`src/rtl/sound_player_if.sv`:
```
// Sound interface between the animation block and the buzzer back end.
// Latency: n/a (wires only).
// Backpressure: none; play is a fire-and-forget strobe, outputs are levels/pulses.
//
// Signals:
//   play        strobe from animation block: sample code_sound this cycle
//   code_sound  00 stop, 10 ping, 01 pong, 11 go
//   mute        level: silence the buzzer without disturbing timing
//   buzzer      square-wave speaker drive
//   busy        high while a tone or inter-note gap is in progress
//   done        one-cycle pulse when a sequence completes naturally
interface sound_player_if;
    logic       play;
    logic [1:0] code_sound;
    logic       mute;
    logic       buzzer;
    logic       busy;
    logic       done;

    modport master (output play, code_sound, mute, input buzzer, busy, done);
    modport slave  (input play, code_sound, mute, output buzzer, busy, done);
endinterface

```
`src/rtl/sound_player.sv`:
```
// Renders a latched sound code (stop/ping/pong/go) as a square-wave tone burst.
// Latency: state/busy follow the play strobe by one clock; buzzer lags phase by one clock.
// Backpressure: none; a new play always restarts (or stops) whatever is in progress.
//
// Ports: clk (system clock), clr (async active-low reset),
//        bus (sound_player_if.slave: play, code_sound, mute in; buzzer, busy, done out)
module sound_player #(
    parameter int PING_HALF = 25000,
    parameter int PONG_HALF = 50000,
    parameter int TONE_LEN  = 5000000,
    parameter int GAP_LEN   = 1250000,
    parameter int HW        = 17,
    parameter int LW        = 24
) (
    input  logic           clk,
    input  logic           clr,
    sound_player_if.slave  bus
);

    typedef enum logic [1:0] {IDLE, TONE, GAP} state_t;

    localparam logic [HW-1:0] PING_H   = HW'(PING_HALF);
    localparam logic [HW-1:0] PONG_H   = HW'(PONG_HALF);
    localparam logic [LW-1:0] TONE_END = LW'(TONE_LEN - 1);
    localparam logic [LW-1:0] GAP_END  = LW'(GAP_LEN - 1);

    localparam logic [1:0] CODE_STOP = 2'b00;
    localparam logic [1:0] CODE_PING = 2'b10;
    localparam logic [1:0] CODE_PONG = 2'b01;

    state_t        state, state_n;
    logic [1:0]    note, note_n;       // position within the go sequence
    logic          go, go_n;           // current burst is the three-note sequence
    logic [HW-1:0] half, half_n;
    logic [HW-1:0] hcnt, hcnt_n;
    logic [LW-1:0] dcnt, dcnt_n;
    logic          phase, phase_n;
    logic          buzzer_n, busy_n, done_n;

    always_ff @(posedge clk or negedge clr) begin
        if (!clr) begin
            state      <= IDLE;
            note       <= 2'd0;
            go         <= 1'b0;
            half       <= '0;
            hcnt       <= '0;
            dcnt       <= '0;
            phase      <= 1'b0;
            bus.buzzer <= 1'b0;
            bus.busy   <= 1'b0;
            bus.done   <= 1'b0;
        end else begin
            state      <= state_n;
            note       <= note_n;
            go         <= go_n;
            half       <= half_n;
            hcnt       <= hcnt_n;
            dcnt       <= dcnt_n;
            phase      <= phase_n;
            bus.buzzer <= buzzer_n;
            bus.busy   <= busy_n;
            bus.done   <= done_n;
        end
    end

    always_comb begin
        state_n = state;
        note_n  = note;
        go_n    = go;
        half_n  = half;
        hcnt_n  = hcnt;
        dcnt_n  = dcnt;
        phase_n = phase;
        done_n  = 1'b0;

        if (bus.play) begin
            // Any strobe aborts the current burst without a done pulse.
            note_n  = 2'd0;
            hcnt_n  = '0;
            dcnt_n  = '0;
            phase_n = 1'b0;
            go_n    = 1'b0;
            case (bus.code_sound)
                CODE_STOP: state_n = IDLE;
                CODE_PING: begin state_n = TONE; half_n = PING_H; end
                CODE_PONG: begin state_n = TONE; half_n = PONG_H; end
                default:   begin state_n = TONE; half_n = PING_H; go_n = 1'b1; end
            endcase
        end else begin
            case (state)
                TONE: begin
                    if (dcnt == TONE_END) begin
                        dcnt_n  = '0;
                        hcnt_n  = '0;
                        phase_n = 1'b0;
                        if (go && note != 2'd2) begin
                            state_n = GAP;
                            note_n  = note + 2'd1;
                        end else begin
                            state_n = IDLE;
                            go_n    = 1'b0;
                            done_n  = 1'b1;
                        end
                    end else begin
                        dcnt_n = dcnt + 1'b1;
                        if (hcnt == half - 1'b1) begin
                            hcnt_n  = '0;
                            phase_n = ~phase;
                        end else begin
                            hcnt_n = hcnt + 1'b1;
                        end
                    end
                end
                GAP: begin
                    if (dcnt == GAP_END) begin
                        dcnt_n  = '0;
                        hcnt_n  = '0;
                        phase_n = 1'b0;
                        state_n = TONE;
                        // Go sequence is ping, pong, ping: only the middle note is pong.
                        half_n  = (note == 2'd1) ? PONG_H : PING_H;
                    end else begin
                        dcnt_n = dcnt + 1'b1;
                    end
                end
                default: ;
            endcase
        end

        // Uses the current phase (one-cycle lag) but the next state, so the pin
        // drops in the same cycle the tone ends rather than one cycle later.
        buzzer_n = phase & ~bus.mute & (state_n == TONE);
        busy_n   = (state_n != IDLE);
    end

endmodule

```
`src/flat_wrapper.sv`:
```
// flat-port wrapper written by rule: the top's interface ports become plain ports
module sound_player_flat 
#(
    parameter int PING_HALF = 25000,
    parameter int PONG_HALF = 50000,
    parameter int TONE_LEN  = 5000000,
    parameter int GAP_LEN   = 1250000,
    parameter int HW        = 17,
    parameter int LW        = 24
)
  (clk, clr, bus_play, bus_code_sound, bus_mute, bus_buzzer, bus_busy, bus_done);
  sound_player_if bus_i ();
  input  logic clk;
  input  logic clr;
  input wire logic [$bits(bus_i.play)-1:0] bus_play;
  input wire logic [$bits(bus_i.code_sound)-1:0] bus_code_sound;
  input wire logic [$bits(bus_i.mute)-1:0] bus_mute;
  output wire logic [$bits(bus_i.buzzer)-1:0] bus_buzzer;
  output wire logic [$bits(bus_i.busy)-1:0] bus_busy;
  output wire logic [$bits(bus_i.done)-1:0] bus_done;
  assign bus_i.play = bus_play;
  assign bus_i.code_sound = bus_code_sound;
  assign bus_i.mute = bus_mute;
  assign bus_buzzer = bus_i.buzzer;
  assign bus_busy = bus_i.busy;
  assign bus_done = bus_i.done;
  sound_player #(.PING_HALF(PING_HALF), .PONG_HALF(PONG_HALF), .TONE_LEN(TONE_LEN), .GAP_LEN(GAP_LEN), .HW(HW), .LW(LW)) u_core (.clk(clk), .clr(clr), .bus(bus_i));
endmodule
```
`config.mk`:
```
export PLATFORM = asap7
export DESIGN_NAME = sound_player_flat
export DESIGN_NICKNAME = d
export VERILOG_FILES = /design/src/rtl/sound_player_if.sv /design/src/rtl/sound_player.sv /design/src/flat_wrapper.sv
export SDC_FILE = /design/constraint.sdc
export NUM_CORES = 1
export LEC_CHECK = 0
export ABC_AREA = 1
export BUFFER_PORTS_ARGS = -buffer_cell BUFx2_ASAP7_75t_R
export CORE_AREA = 1.2 1.2 10.4 12.9
export CORNER = BC
export CTS_CLUSTER_SIZE = 25
export DETAILED_ROUTE_END_ITERATION = 8
export DIE_AREA = 0 0 11.6 14.1
export GPL_TIMING_DRIVEN = 0
export MAX_ROUTING_LAYER = M5
export PLACE_DENSITY = 0.76
export SYNTH_ARGS = -nofsm -noshare
export SYNTH_HDL_FRONTEND = slang
export SYNTH_SLANG_ARGS = --single-unit
```
`constraint.sdc`:
```
# times in ps, capacitances in fF
create_clock -name clk -period 263 [get_ports clk]
set_clock_uncertainty 5 [all_clocks]
set_input_delay 52.6 -clock clk [delete_from_list [all_inputs] [get_ports clk]]
set_output_delay 52.6 -clock clk [all_outputs]
set_load 0.5 [all_outputs]
```
Word-level counts from Yosys, hierarchy flattened
Cells that the tools add are included.
{"block": "totals", "reg_bits": 67}
{"block": "op_classes", "n_bitwise": 4, "n_reduce_logical": 15, "eq_ne": 14, "mux": 38, "n_addsub": 4}
{"op": "two-way mux 17 bit", "n": 7}
{"op": "two-way mux 24 bit", "n": 3}
{"op": "one-hot mux 17 bit (2 select lines)", "n": 2}
{"op": "one-hot mux 24 bit (2 select lines)", "n": 1}
{"op": "adder 24 x 1 -> 24 bit (second input constant)", "n": 1}
{"op": "== test 24 x 21 -> 1 bit (second input constant)", "n": 1}
{"op": "== test 24 x 23 -> 1 bit (second input constant)", "n": 1}
{"op": "adder 17 x 1 -> 17 bit (second input constant)", "n": 1}
{"op": "== test 17 bit", "n": 1}
{"op": "subtractor 17 x 1 -> 17 bit (second input constant)", "n": 1}
{"op": "two-way mux 16 bit", "n": 1}
{"op": "two-way mux 2 bit", "n": 8}
{"op": "two-way mux 1 bit", "n": 14}
{"op": "AND reduction 3 bit", "n": 4}
{"op": "nonzero test 2 bit", "n": 6}
{"op": "== test 2 x 1 -> 1 bit (second input constant)", "n": 4}
{"op": "!= test 2 bit (second input constant)", "n": 3}
{"op": "== test 2 bit (second input constant)", "n": 2}
{"op": "!= test 4 x 2 -> 1 bit (second input constant)", "n": 1}
{"op": "one-hot mux 2 bit (2 select lines)", "n": 1}
{"op": "!= test 3 x 2 -> 1 bit (second input constant)", "n": 1}
{"op": "nonzero test 3 bit", "n": 1}
{"op": "OR reduction 3 bit", "n": 1}
{"op": "adder 2 x 1 -> 2 bit (second input constant)", "n": 1}
{"op": "6 further kinds", "n": 8}

Depth between registers and ports, before layout
Gate-level depths: netlist of run 1.
{"block": "depth", "ltp_word": 8, "ltp_mapped": 11}

Least setup slack after synthesis of run 1
OpenSTA, ideal clock, no wires.
{"block": "synth_timing", "path_type": "flip-flop to flip-flop", "startpoint": "reg u_core.dcnt[0]", "endpoint": "reg u_core.hcnt[4]", "arrival_time_ps": 207.2, "path_stages_with_launch": 10, "path_slack_ps": 36.1, "required_time_ps": 243.3, "path_cell_list": "DFFASRHQNx1 > NOR2x2 > NAND2x2 > NOR3x1 > NAND2x2 > OAI21x1 > BUFx6f > NAND2x1 > XNOR2x2 > NOR2x2"}
{"block": "synth_between", "elab_chain_len": 4, "elab_cells_between_ends": 7, "classes_between": "eq/ne: 3; mux: 3; reduce/logical: 1"}
{"element": "start, declared", "line_no": "sound_player.sv:36", "rtl": "logic [LW-1:0] dcnt, dcnt_n;"}
{"element": "start signal, assigned", "line_no": "sound_player.sv:58", "rtl": "dcnt <= dcnt_n;"}
{"element": "== test 24 x 23 -> 1 bit", "line_no": "sound_player.sv:92", "rtl": "if (dcnt == TONE_END) begin"}
{"element": "two-way mux 17 bit", "line_no": "sound_player.sv:92"}
{"element": "one-hot mux 17 bit (2 select lines)", "line_no": "sound_player.sv:90", "rtl": "case (state)"}
{"element": "two-way mux 17 bit", "line_no": "sound_player.sv:76", "rtl": "if (bus.play) begin"}
{"element": "end signal, assigned", "line_no": "sound_player.sv:57", "rtl": "hcnt <= hcnt_n;"}
{"element": "end, declared", "line_no": "sound_player.sv:35", "rtl": "logic [HW-1:0] hcnt, hcnt_n;"}
Several ways; a longest one is shown, not always the timed one.
A chain may end at the register's enable or synchronous reset.

Worst setup path in the final report of run 1
{"block": "layout_timing", "startpoint": "reg u_core.dcnt[0]", "endpoint": "reg u_core.hcnt[13]"}
The elaborated chain is that of the path after synthesis.

==> metrics.yaml, run 1 <==
cts_setup_buffers: 0
wl_m3_um: 544
drc_errors: 0
fin_nets: 528
critPathKind: "register to register"
min_path_cells: 3
finalHoldViolations: 0
fin_crit_ps: 251.7
use_m3: 0.1783
worstPathRequired_ps: 291
wl_m2_um: 356
core.rowCount: 42
ctsHoldBuffers: 0
grt_util_m4: 0.01265
p_leak_nw: 33.20
grt_max_degree: 54
status: "finished clean"
design.portCount: 9
clkLatencyLatePin_ps: 47
syn_area_um2: 59.90
cts_sinks: 53
arrival_ps: 280
netlist_instances: 453
die_area_um2: 163.6
cts_resized: 0
r2r_cells: 9
final_common_cell: "NOR2x1"
die_w_um: 11.60
grt_pass1_vias: 3658
critPathLaunchType: "register"
cts.path.max_buffers: 2
final.period_utilization: 0.9571
grt_use_m2: 0.1566
drive_gt1_frac: 0.2409
area_growth_pct: 11.29
antenna_cells: 0
drt-wirelength-per-cell_um: 1.582
io_buffer_count: 8
synth_seq_cells: 53
tritoncts: "built"
drtPass1Iterations: 4
hold_slack_ps: 16.61
ant_nets: 0
seq_area_um2: 20.09
fillers: 573
vdd_drop_max_uv: 4211
grt_busiest_layer: "M3"
setup_viol: 0
cp_max_fo: 10
final_cell_mix: "NOR2x1 (72), NAND2x1 (68), DFFASRHQNx1 (53), TIEHIx1 (53), INVx1 (51)"
htree_levels: 2
root_buffer: "BUFx4"
grt_pass1_wl_um: 1633
crit_path_end_kind: "register"
globalplace.congestion: 0.6395
max_freq_mhz: 3973
setup_tns_ps: 0
drt_iter0_markers: 46
path_clk_slew_ps: 26
yosysSeqAreaShare: 0.3354
routed_wl_um: 960
num_vias: 3685
die_h_um: 14.10
drv_slew: 0
via_per_inst: 6.071
core_area_um2: 103.5
initial_utilization: 0.5788
yosys_warnings: 1
min_path_type: "primary input to register"
multiInputGateArea_um2: 35.49
drv_cap: 0
grt_overflow: 0
worst_slew_margin_rel: 0.4636
rsz0062_at_grt: "no"
track_usage: 0.09855
dp_hpwl_um: 757.8
power_density_nw_per_um2: 7979
tightest_slew_ps: 171.6
wl_m4_um: 45
synth_cell_type_count: 34
cts_buffers: 5
syn_area_per_cell_um2: 0.1322
==> power breakdown <==
| part | internal (mW) | switching, mW |
|---|---|---|
| registers | 0.199 | 0.0154 |
| clock network | 0.0583 | 0.116 |
| logic | 0.0514 | 0.0920 |
| total | 0.309 | 0.223 |
==> worst max-delay path: stages, from the launching register on <==
cell         delay [ps]
DFFASRHQNx1          56
NOR2x2               21
NAND2x2              17
NOR3x1               17
NAND2x2              15
OAI21x1              23
BUFx6f               26
NAND2x1              14
XNOR2x2              29
NOR2x2                7
==> registers in the layout (all words and copies together), names as in the netlist <==
register           flops
u_core.bus.busy        1
u_core.bus.buzzer      1
u_core.bus.done        1
u_core.dcnt           24
u_core.go              1
u_core.half            3
u_core.hcnt           17
u_core.note            2
u_core.phase           1
u_core.state           2
==> Yosys cell counts, drive strengths merged <==
library cell	count	area, um^2
AO21	7	0.6124
NOR3	11	2.027
XOR2	14	2.245
AOI21	12	1.400
BUF	14	1.487
XNOR2	8	1.283
OA211	3	0.3499
INV	59	2.785
AO32	1	0.1166
AND3	14	1.225
NAND2	79	7.552
OR3	3	0.2624
AOI211	1	0.1750
DFFASRHQN	53	20.09
AND2	21	1.837
NOR2	87	8.486
NAND3	14	2.245
OAI21	29	3.383
OR4	5	0.5103
AND4	3	0.3062
OA21	10	1.021
OAI22	1	0.1458
OR2	2	0.1750
TIEHI	1	0.04374
AO22	1	0.1312
==> kinds of logic after synthesis <==
logic type	synth area share
AO/OA/AOI/OAI	0.1224
other	0.0007303
flip-flops	0.3354
buffers and inverters	0.07132
XOR/XNOR	0.05891
AND/OR/NAND/NOR	0.4111
==> path summary, 6_finish.rpt <==
| path | start | to | slack [ps] |
|---|---|---|---|
| max in group asynchronous | clr | u_core.hcnt[16] | 187 |
| worst max-delay path | u_core.dcnt[0] | u_core.hcnt[13] | 11 |
| worst min register to register | u_core.dcnt[1] | u_core.dcnt[1] | 45 |
| worst max register to register | u_core.dcnt[0] | u_core.hcnt[13] | 11 |
| min in group asynchronous | clr | u_core.dcnt[23] | 32 |
| worst min-delay path | bus_code_sound[1] | u_core.go | 17 |
==> through the flow <==
| stage | area, um^2 | setup WS, ps | instances | power (mW) | utilization |
|---|---|---|---|---|---|
| final | 66.66 | 11.28 | 607 | 0.5319 | 0.6441 |
| after global placement | 65.20 | 19.65 | 597 | 0.3613 | 0.6300 |
| after CTS | 66.48 | 12.67 | 605 | 0.5353 | 0.6424 |
| after detailed placement | 65.20 | 17.56 | 597 | 0.3625 | 0.6300 |
| after floorplan | 62.17 | 36.12 | 505 | 0.3421 | - |
| after global routing | 66.66 | 5.585 | 607 | 0.5509 | 0.6441 |
==> area by class of cell <==
type | instances | share of cell area
multi-input cells | 326 | 0.5324
flip-flops and latches | 53 | 0.3014
inverters | 59 | 0.04178
well taps | 84 | 0.03675
tie cells | 53 | 0.03478
plain buffers | 14 | 0.02231
clock inverters | 3 | 0.01159
repair buffers | 10 | 0.01137
clock buffers | 5 | 0.007655
==> metal layers <==
metal / share of wire / vias up
M2: 0.37 / 2054
M6: 0 / 0
M1: - / 1498
M7: 0 / -
M4: 0.047 / 13
M3: 0.57 / 120
M5: 0.014 / 0
No activity file was read; power rests on OpenSTA's default activity.
==> run 2: changes to the inputs <==
==> constraint.sdc (replaced) <==
# times in ps, capacitances in fF
create_clock -name clk -period 286 [get_ports clk]
set_clock_uncertainty 5 [all_clocks]
set_input_delay 57.2 -clock clk [delete_from_list [all_inputs] [get_ports clk]]
set_output_delay 57.2 -clock clk [all_outputs]
set_load 0.5 [all_outputs]
==> metrics.yaml, run 2 (same netlist as run 1, synthesis figures left out) <==
worst_slew_margin_rel: 0.4577
cts_sinks: 53
root_buffer: "BUFx4"
place_inst: 597
worstPathRequired_ps: 314
path_clk_slew_ps: 26
antenna_cells: 0
netSwitchingFraction: 0.4202
routed_wl_um: 957
p_sw_mw: 0.2048
htree_levels: 2
grt_max_degree: 54
clkLatencyLatePin_ps: 47
core_area_um2: 103.5
vdd_drop_max_uv: 3862
ant_nets: 0
area_growth_pct: 11.00
p_comb_frac: 0.267
power_density_nw_per_um2: 7333
p_leak_nw: 33.07
io_buffer_count: 8
largest-register: "u_core.dcnt"
cts_setup_buffers: 0
finalHoldViolations: 0
arrival_ps: 280
p_int_mw: 0.2826
place_ws_ps: 40.56
drive_gt1_frac: 0.2380
cts_buffers: 5
drtPass1Iterations: 3
multiInputGateArea_um2: 35.49
cts.path.max_buffers: 2
post-route-util: 0.6424
drc_errors: 0
final_cell_mix: "NOR2x1 (72), NAND2x1 (68), DFFASRHQNx1 (53), TIEHIx1 (53), INVx1 (51)"
status: "finished clean"
die_w_um: 11.60
drv_slew: 0
initial_utilization: 0.5788
globalplace.congestion: 0.6395
dp_hpwl_um: 757.8
seq_area_um2: 20.09
die_h_um: 14.10
drt-wirelength-per-cell_um: 1.582
tightest_slew_ps: 173.5
track_usage: 0.09855
final.period_utilization: 0.8809
fin_nets: 526
grt_pass1_wl_um: 1633
fillers: 574
num_vias: 3679
setup_tns_ps: 0
design.portCount: 9
setup_ws_ps: 34.06
reg_top3: "u_core.dcnt: 24 flops, u_core.hcnt: 17 flops, u_core.half: 3 flops"
largest_register_ffs: 24
layout.cells.non_filler: 605
drt_iter0_markers: 45
fin_crit_ps: 251.9
setup_viol: 0
critPathKind: "register to register"
rsz0062_at_grt: "no"
final_common_cell: "NOR2x1"
reg2reg_slack_ps: 34
p_seq_frac: 0.405
ctsHoldBuffers: 0
core.rowCount: 42
p_clk_frac: 0.328
min_path_type: "primary input to register"
cts_resized: 0
max_freq_mhz: 3969
crit_path_end_kind: "register"
drv_cap: 0
finalPower_mw: 0.4875
cp_max_fo: 10
critPathLaunchType: "register"
die_area_um2: 163.6
via_per_inst: 6.081
tritoncts: "built"
grt_overflow: 0
grt_pass1_vias: 3658
run 2: path summary, 6_finish.rpt:
| path | startpoint | cells past startpoint | endpoint |
|---|---|---|---|
| max | u_core.dcnt[0] | 9 | u_core.hcnt[13] |
| min | bus_code_sound[1] | 3 | u_core.go |
| max reg2reg | u_core.dcnt[0] | 9 | u_core.hcnt[13] |
| min reg2reg | u_core.dcnt[1] | 1 | u_core.dcnt[1] |
| max in group asynchronous | clr | 1 | u_core.hcnt[16] |
| min in group asynchronous | clr | 1 | u_core.dcnt[23] |
run 2: critical path, stage by stage (launching register included):
cell,delay (ps)
DFFASRHQNx1,56
NOR2x2,21
NAND2x2,17
NOR3x1,17
NAND2x2,15
OAI21x1,23
BUFx6f,26
NAND2x1,14
XNOR2x2,29
NOR2x2,7
run 2: power by group through the flow:
stage | clock (mW) | sequential, mW | combinational [mW]
global route | 0.170 | 0.199 | 0.136
detailed placement | 0 | 0.203 | 0.130
global placement | 0 | 0.203 | 0.129
floorplan | 0 | 0.202 | 0.113
CTS | 0.164 | 0.198 | 0.131
finish | 0.160 | 0.197 | 0.130
run 2: area by class of cell:
class,instances,area share
Buffer,14,0.02237
Clock buffer,5,0.007675
Clock inverter,3,0.01162
Inverter,59,0.04189
Multi-Input combinational cell,326,0.5338
Sequential cell,53,0.3022
Tap cell,84,0.03684
Tie cell,53,0.03487
Timing Repair Buffer,8,0.008772
run 2: metal layers:
layer	track usage	wire, um
M7	-	0
M6	-	0
M5	0.01534	13
M4	0.01265	50
M3	0.1783	541
M2	0.1566	352
run 2: stage by stage:
step | hold WS [ps] | cell area [um^2]
finish | 21.33 | 66.48
global route | 19.65 | 66.48
detailed placement | 43.78 | 65.20
CTS | 20.58 | 66.48
global placement | 44.35 | 65.20
floorplan | 35.30 | 62.17
==> run 3: changes to the inputs <==
--- a/config.mk
+++ b/config.mk
@@ -13,8 +13,10 @@
 export DETAILED_ROUTE_END_ITERATION = 8
 export DIE_AREA = 0 0 11.6 14.1
 export GPL_TIMING_DRIVEN = 0
+export HOLD_SLACK_MARGIN = 15.0
 export MAX_ROUTING_LAYER = M5
 export PLACE_DENSITY = 0.76
+export REMOVE_ABC_BUFFERS = 1
 export SYNTH_ARGS = -nofsm -noshare
 export SYNTH_HDL_FRONTEND = slang
 export SYNTH_SLANG_ARGS = --single-unit
==> constraint.sdc (replaced) <==
# times in ps, capacitances in fF
create_clock -name clk -period 286 [get_ports clk]
set_clock_uncertainty 5 [all_clocks]
set_input_delay 57.2 -clock clk [delete_from_list [all_inputs] [get_ports clk]]
set_output_delay 57.2 -clock clk [all_outputs]
set_load 5 [all_outputs]
==> metrics.yaml, run 3 (same netlist as run 1, synthesis figures left out) <==
cts.path.max_buffers: 2
drt_iter0_markers: 91
cpMaxStageDelayCell: "DFFASRHQNx1"
area_growth_pct: 8.738
tritoncts: "built"
grt_use_m2: 0.1589
critPathKind: "register to register"
setup_ws_ps: 21.24
vdd_drop_max_uv: 2970
min_path_type: "primary input to register"
layout.cells.non_filler: 596
initial_utilization: 0.5788
max_freq_mhz: 3777
fin_area_um2: 65.13
tightest_slew_ps: 173.3
critical_path.top_delay_family: "flip-flops"
drv_cap: 0
final.period_utilization: 0.9257
hp-start: "bus_code_sound[1]"
setup_viol: 0
use_m3: 0.1804
drc_errors: 0
io_buffer_count: 8
path_cells: "NAND2x2 > NOR2x2 > INVx4 > NOR3x2 > NAND2x2 > OAI21x1 > INVx4 > AOI21x1 > BUFx12f > NOR2x2"
largest-register: "u_core.dcnt"
r2r_cells: 10
htree_levels: 2
place_ws_ps: -39.67
fin_crit_ps: 264.8
antenna_cells: 0
die_area_um2: 163.6
p_leak_nw: 31.66
critPathLaunchType: "register"
arrival_ps: 290
wl_m2_um: 347
reg_top3: "u_core.dcnt: 24 flops, u_core.hcnt: 17 flops, u_core.half: 3 flops"
ant_nets: 0
final_cell_mix: "NOR2x1 (72), NAND2x1 (68), DFFASRHQNx1 (53), TIEHIx1 (53), INVx1 (51)"
die_h_um: 14.10
min_path_cells: 3
root_buffer: "BUFx4"
via_per_inst: 6.245
core_area_um2: 103.5
place_inst: 584
r2r_start: "u_core.dcnt[15]"
cp_num_buf_inv: 3
drtPass1Iterations: 2
worst_slew_margin_rel: 0.4585
track_usage: 0.09979
grt_pass1_wl_um: 1671
reg2reg_slack_ps: 21
die_w_um: 11.60
wl_m4_um: 44
dp_hpwl_um: 763.5
grt_max_degree: 54
holdPathEnd: "u_core.go"
rsz0062_at_grt: "no"
num_vias: 3722
clkLatencyLatePin_ps: 45
drive_gt1_frac: 0.2246
ctsHoldBuffers: 0
crit_path_end_kind: "register"
cts_buffers: 5
path_clk_slew_ps: 22
status: "finished clean"
timing.rr.end: "u_core.hcnt[12]"
grt_pass1_vias: 3684
cpPeakStageDelay_ps: 71
design.portCount: 9
grt_util_m4: 0.01289
finalPower_mw: 0.4706
routed_wl_um: 962
placed_area_um2: 63.98
fillers: 586
globalplace.congestion: 0.5967
fin_nets: 517
final_common_cell: "NOR2x1"
grt_busiest_layer: "M3"
cp_max_fo: 10
grt_overflow: 0
finalHoldViolations: 0
cts_sinks: 53
largest_register_ffs: 24
wl_m3_um: 557
core.rowCount: 42
drv_slew: 0
worstPathRequired_ps: 312
drt-wirelength-per-cell_um: 1.614
post-route-util: 0.6293
power_density_nw_per_um2: 7226
==> run 3: changes by cell type in the layout (fill, tap and decap cells not counted), sizes merged <==
cell and delta:
BUF -7, CKINVDC -2
==> run 3: per-layer routing <==
layer / vias to the layer above / part of all wire
M1: 1476 / -
M2: 2119 / 0.36
M3: 113 / 0.58
M4: 14 / 0.046
M5: 0 / 0.012
M6: 0 / 0
M7: - / 0
==> run 3: how the worst max path moves through the flow <==
stage                    startpoint              end  slack [ps]  cells past startpoint
floorplan           u_core.dcnt[15]     u_core.phase         -15                     10
global placement           bus_play     u_core.phase         -59                      8
detailed placement         bus_play  u_core.hcnt[11]         -40                      8
CTS                 u_core.dcnt[15]   u_core.hcnt[1]          24                     11
global route        u_core.dcnt[15]  u_core.hcnt[11]          14                     10
finish              u_core.dcnt[15]  u_core.hcnt[12]          21                     10
==> run 3: stage by stage <==
| stage | setup TNS [ps] | hold slack (ps) |
|---|---|---|
| floorplan | -51.38 | 35.30 |
| global placement | -670.7 | 44.34 |
| detailed placement | -432.6 | 44.46 |
| CTS | 0 | 23.58 |
| global route | 0 | 23.21 |
| finish | 0 | 24.87 |
==> run 3: layout make-up <==
cell class | count | area [um^2] | share of cell area
flip-flops and latches | 53 | 20.09 | 0.3085
inverters | 59 | 2.785 | 0.04276
tie cells | 53 | 2.318 | 0.03559
multi-input cells | 326 | 35.49 | 0.5449
well taps | 84 | 2.449 | 0.03761
clock buffers | 7 | 0.6561 | 0.01007
clock inverters | 1 | 0.08748 | 0.001343
repair buffers | 13 | 1.254 | 0.01925
==> run 3: worst reg2reg max path, stage delays in order, from the launching register on <==
cell and delay, ps:
DFFASRHQNx1 71, NAND2x2 21, NOR2x2 15, INVx4 9, NOR3x2 10, NAND2x2 14, OAI21x1 20, INVx4 18
AOI21x1 27, BUFx12f 25, NOR2x2 16
==> run 3: where the power goes <==
| part | total, mW | leakage, nW | switching, mW | internal [mW] |
|---|---|---|---|---|
| clock | 0.140 | 0.533 | 0.0867 | 0.0534 |
| sequential | 0.201 | 5.44 | 0.0175 | 0.183 |
| combinational | 0.130 | 25.7 | 0.0833 | 0.0463 |
==> run 3: repair_timing <==
| action | 4_1_cts | 5_1_grt |
|---|---|---|
| gates resized for setup | 0 | 0 |
| setup endpoints to repair | 11 | 0 |
| hold endpoints to repair | 0 | 0 |
| setup buffers | 4 | 0 |
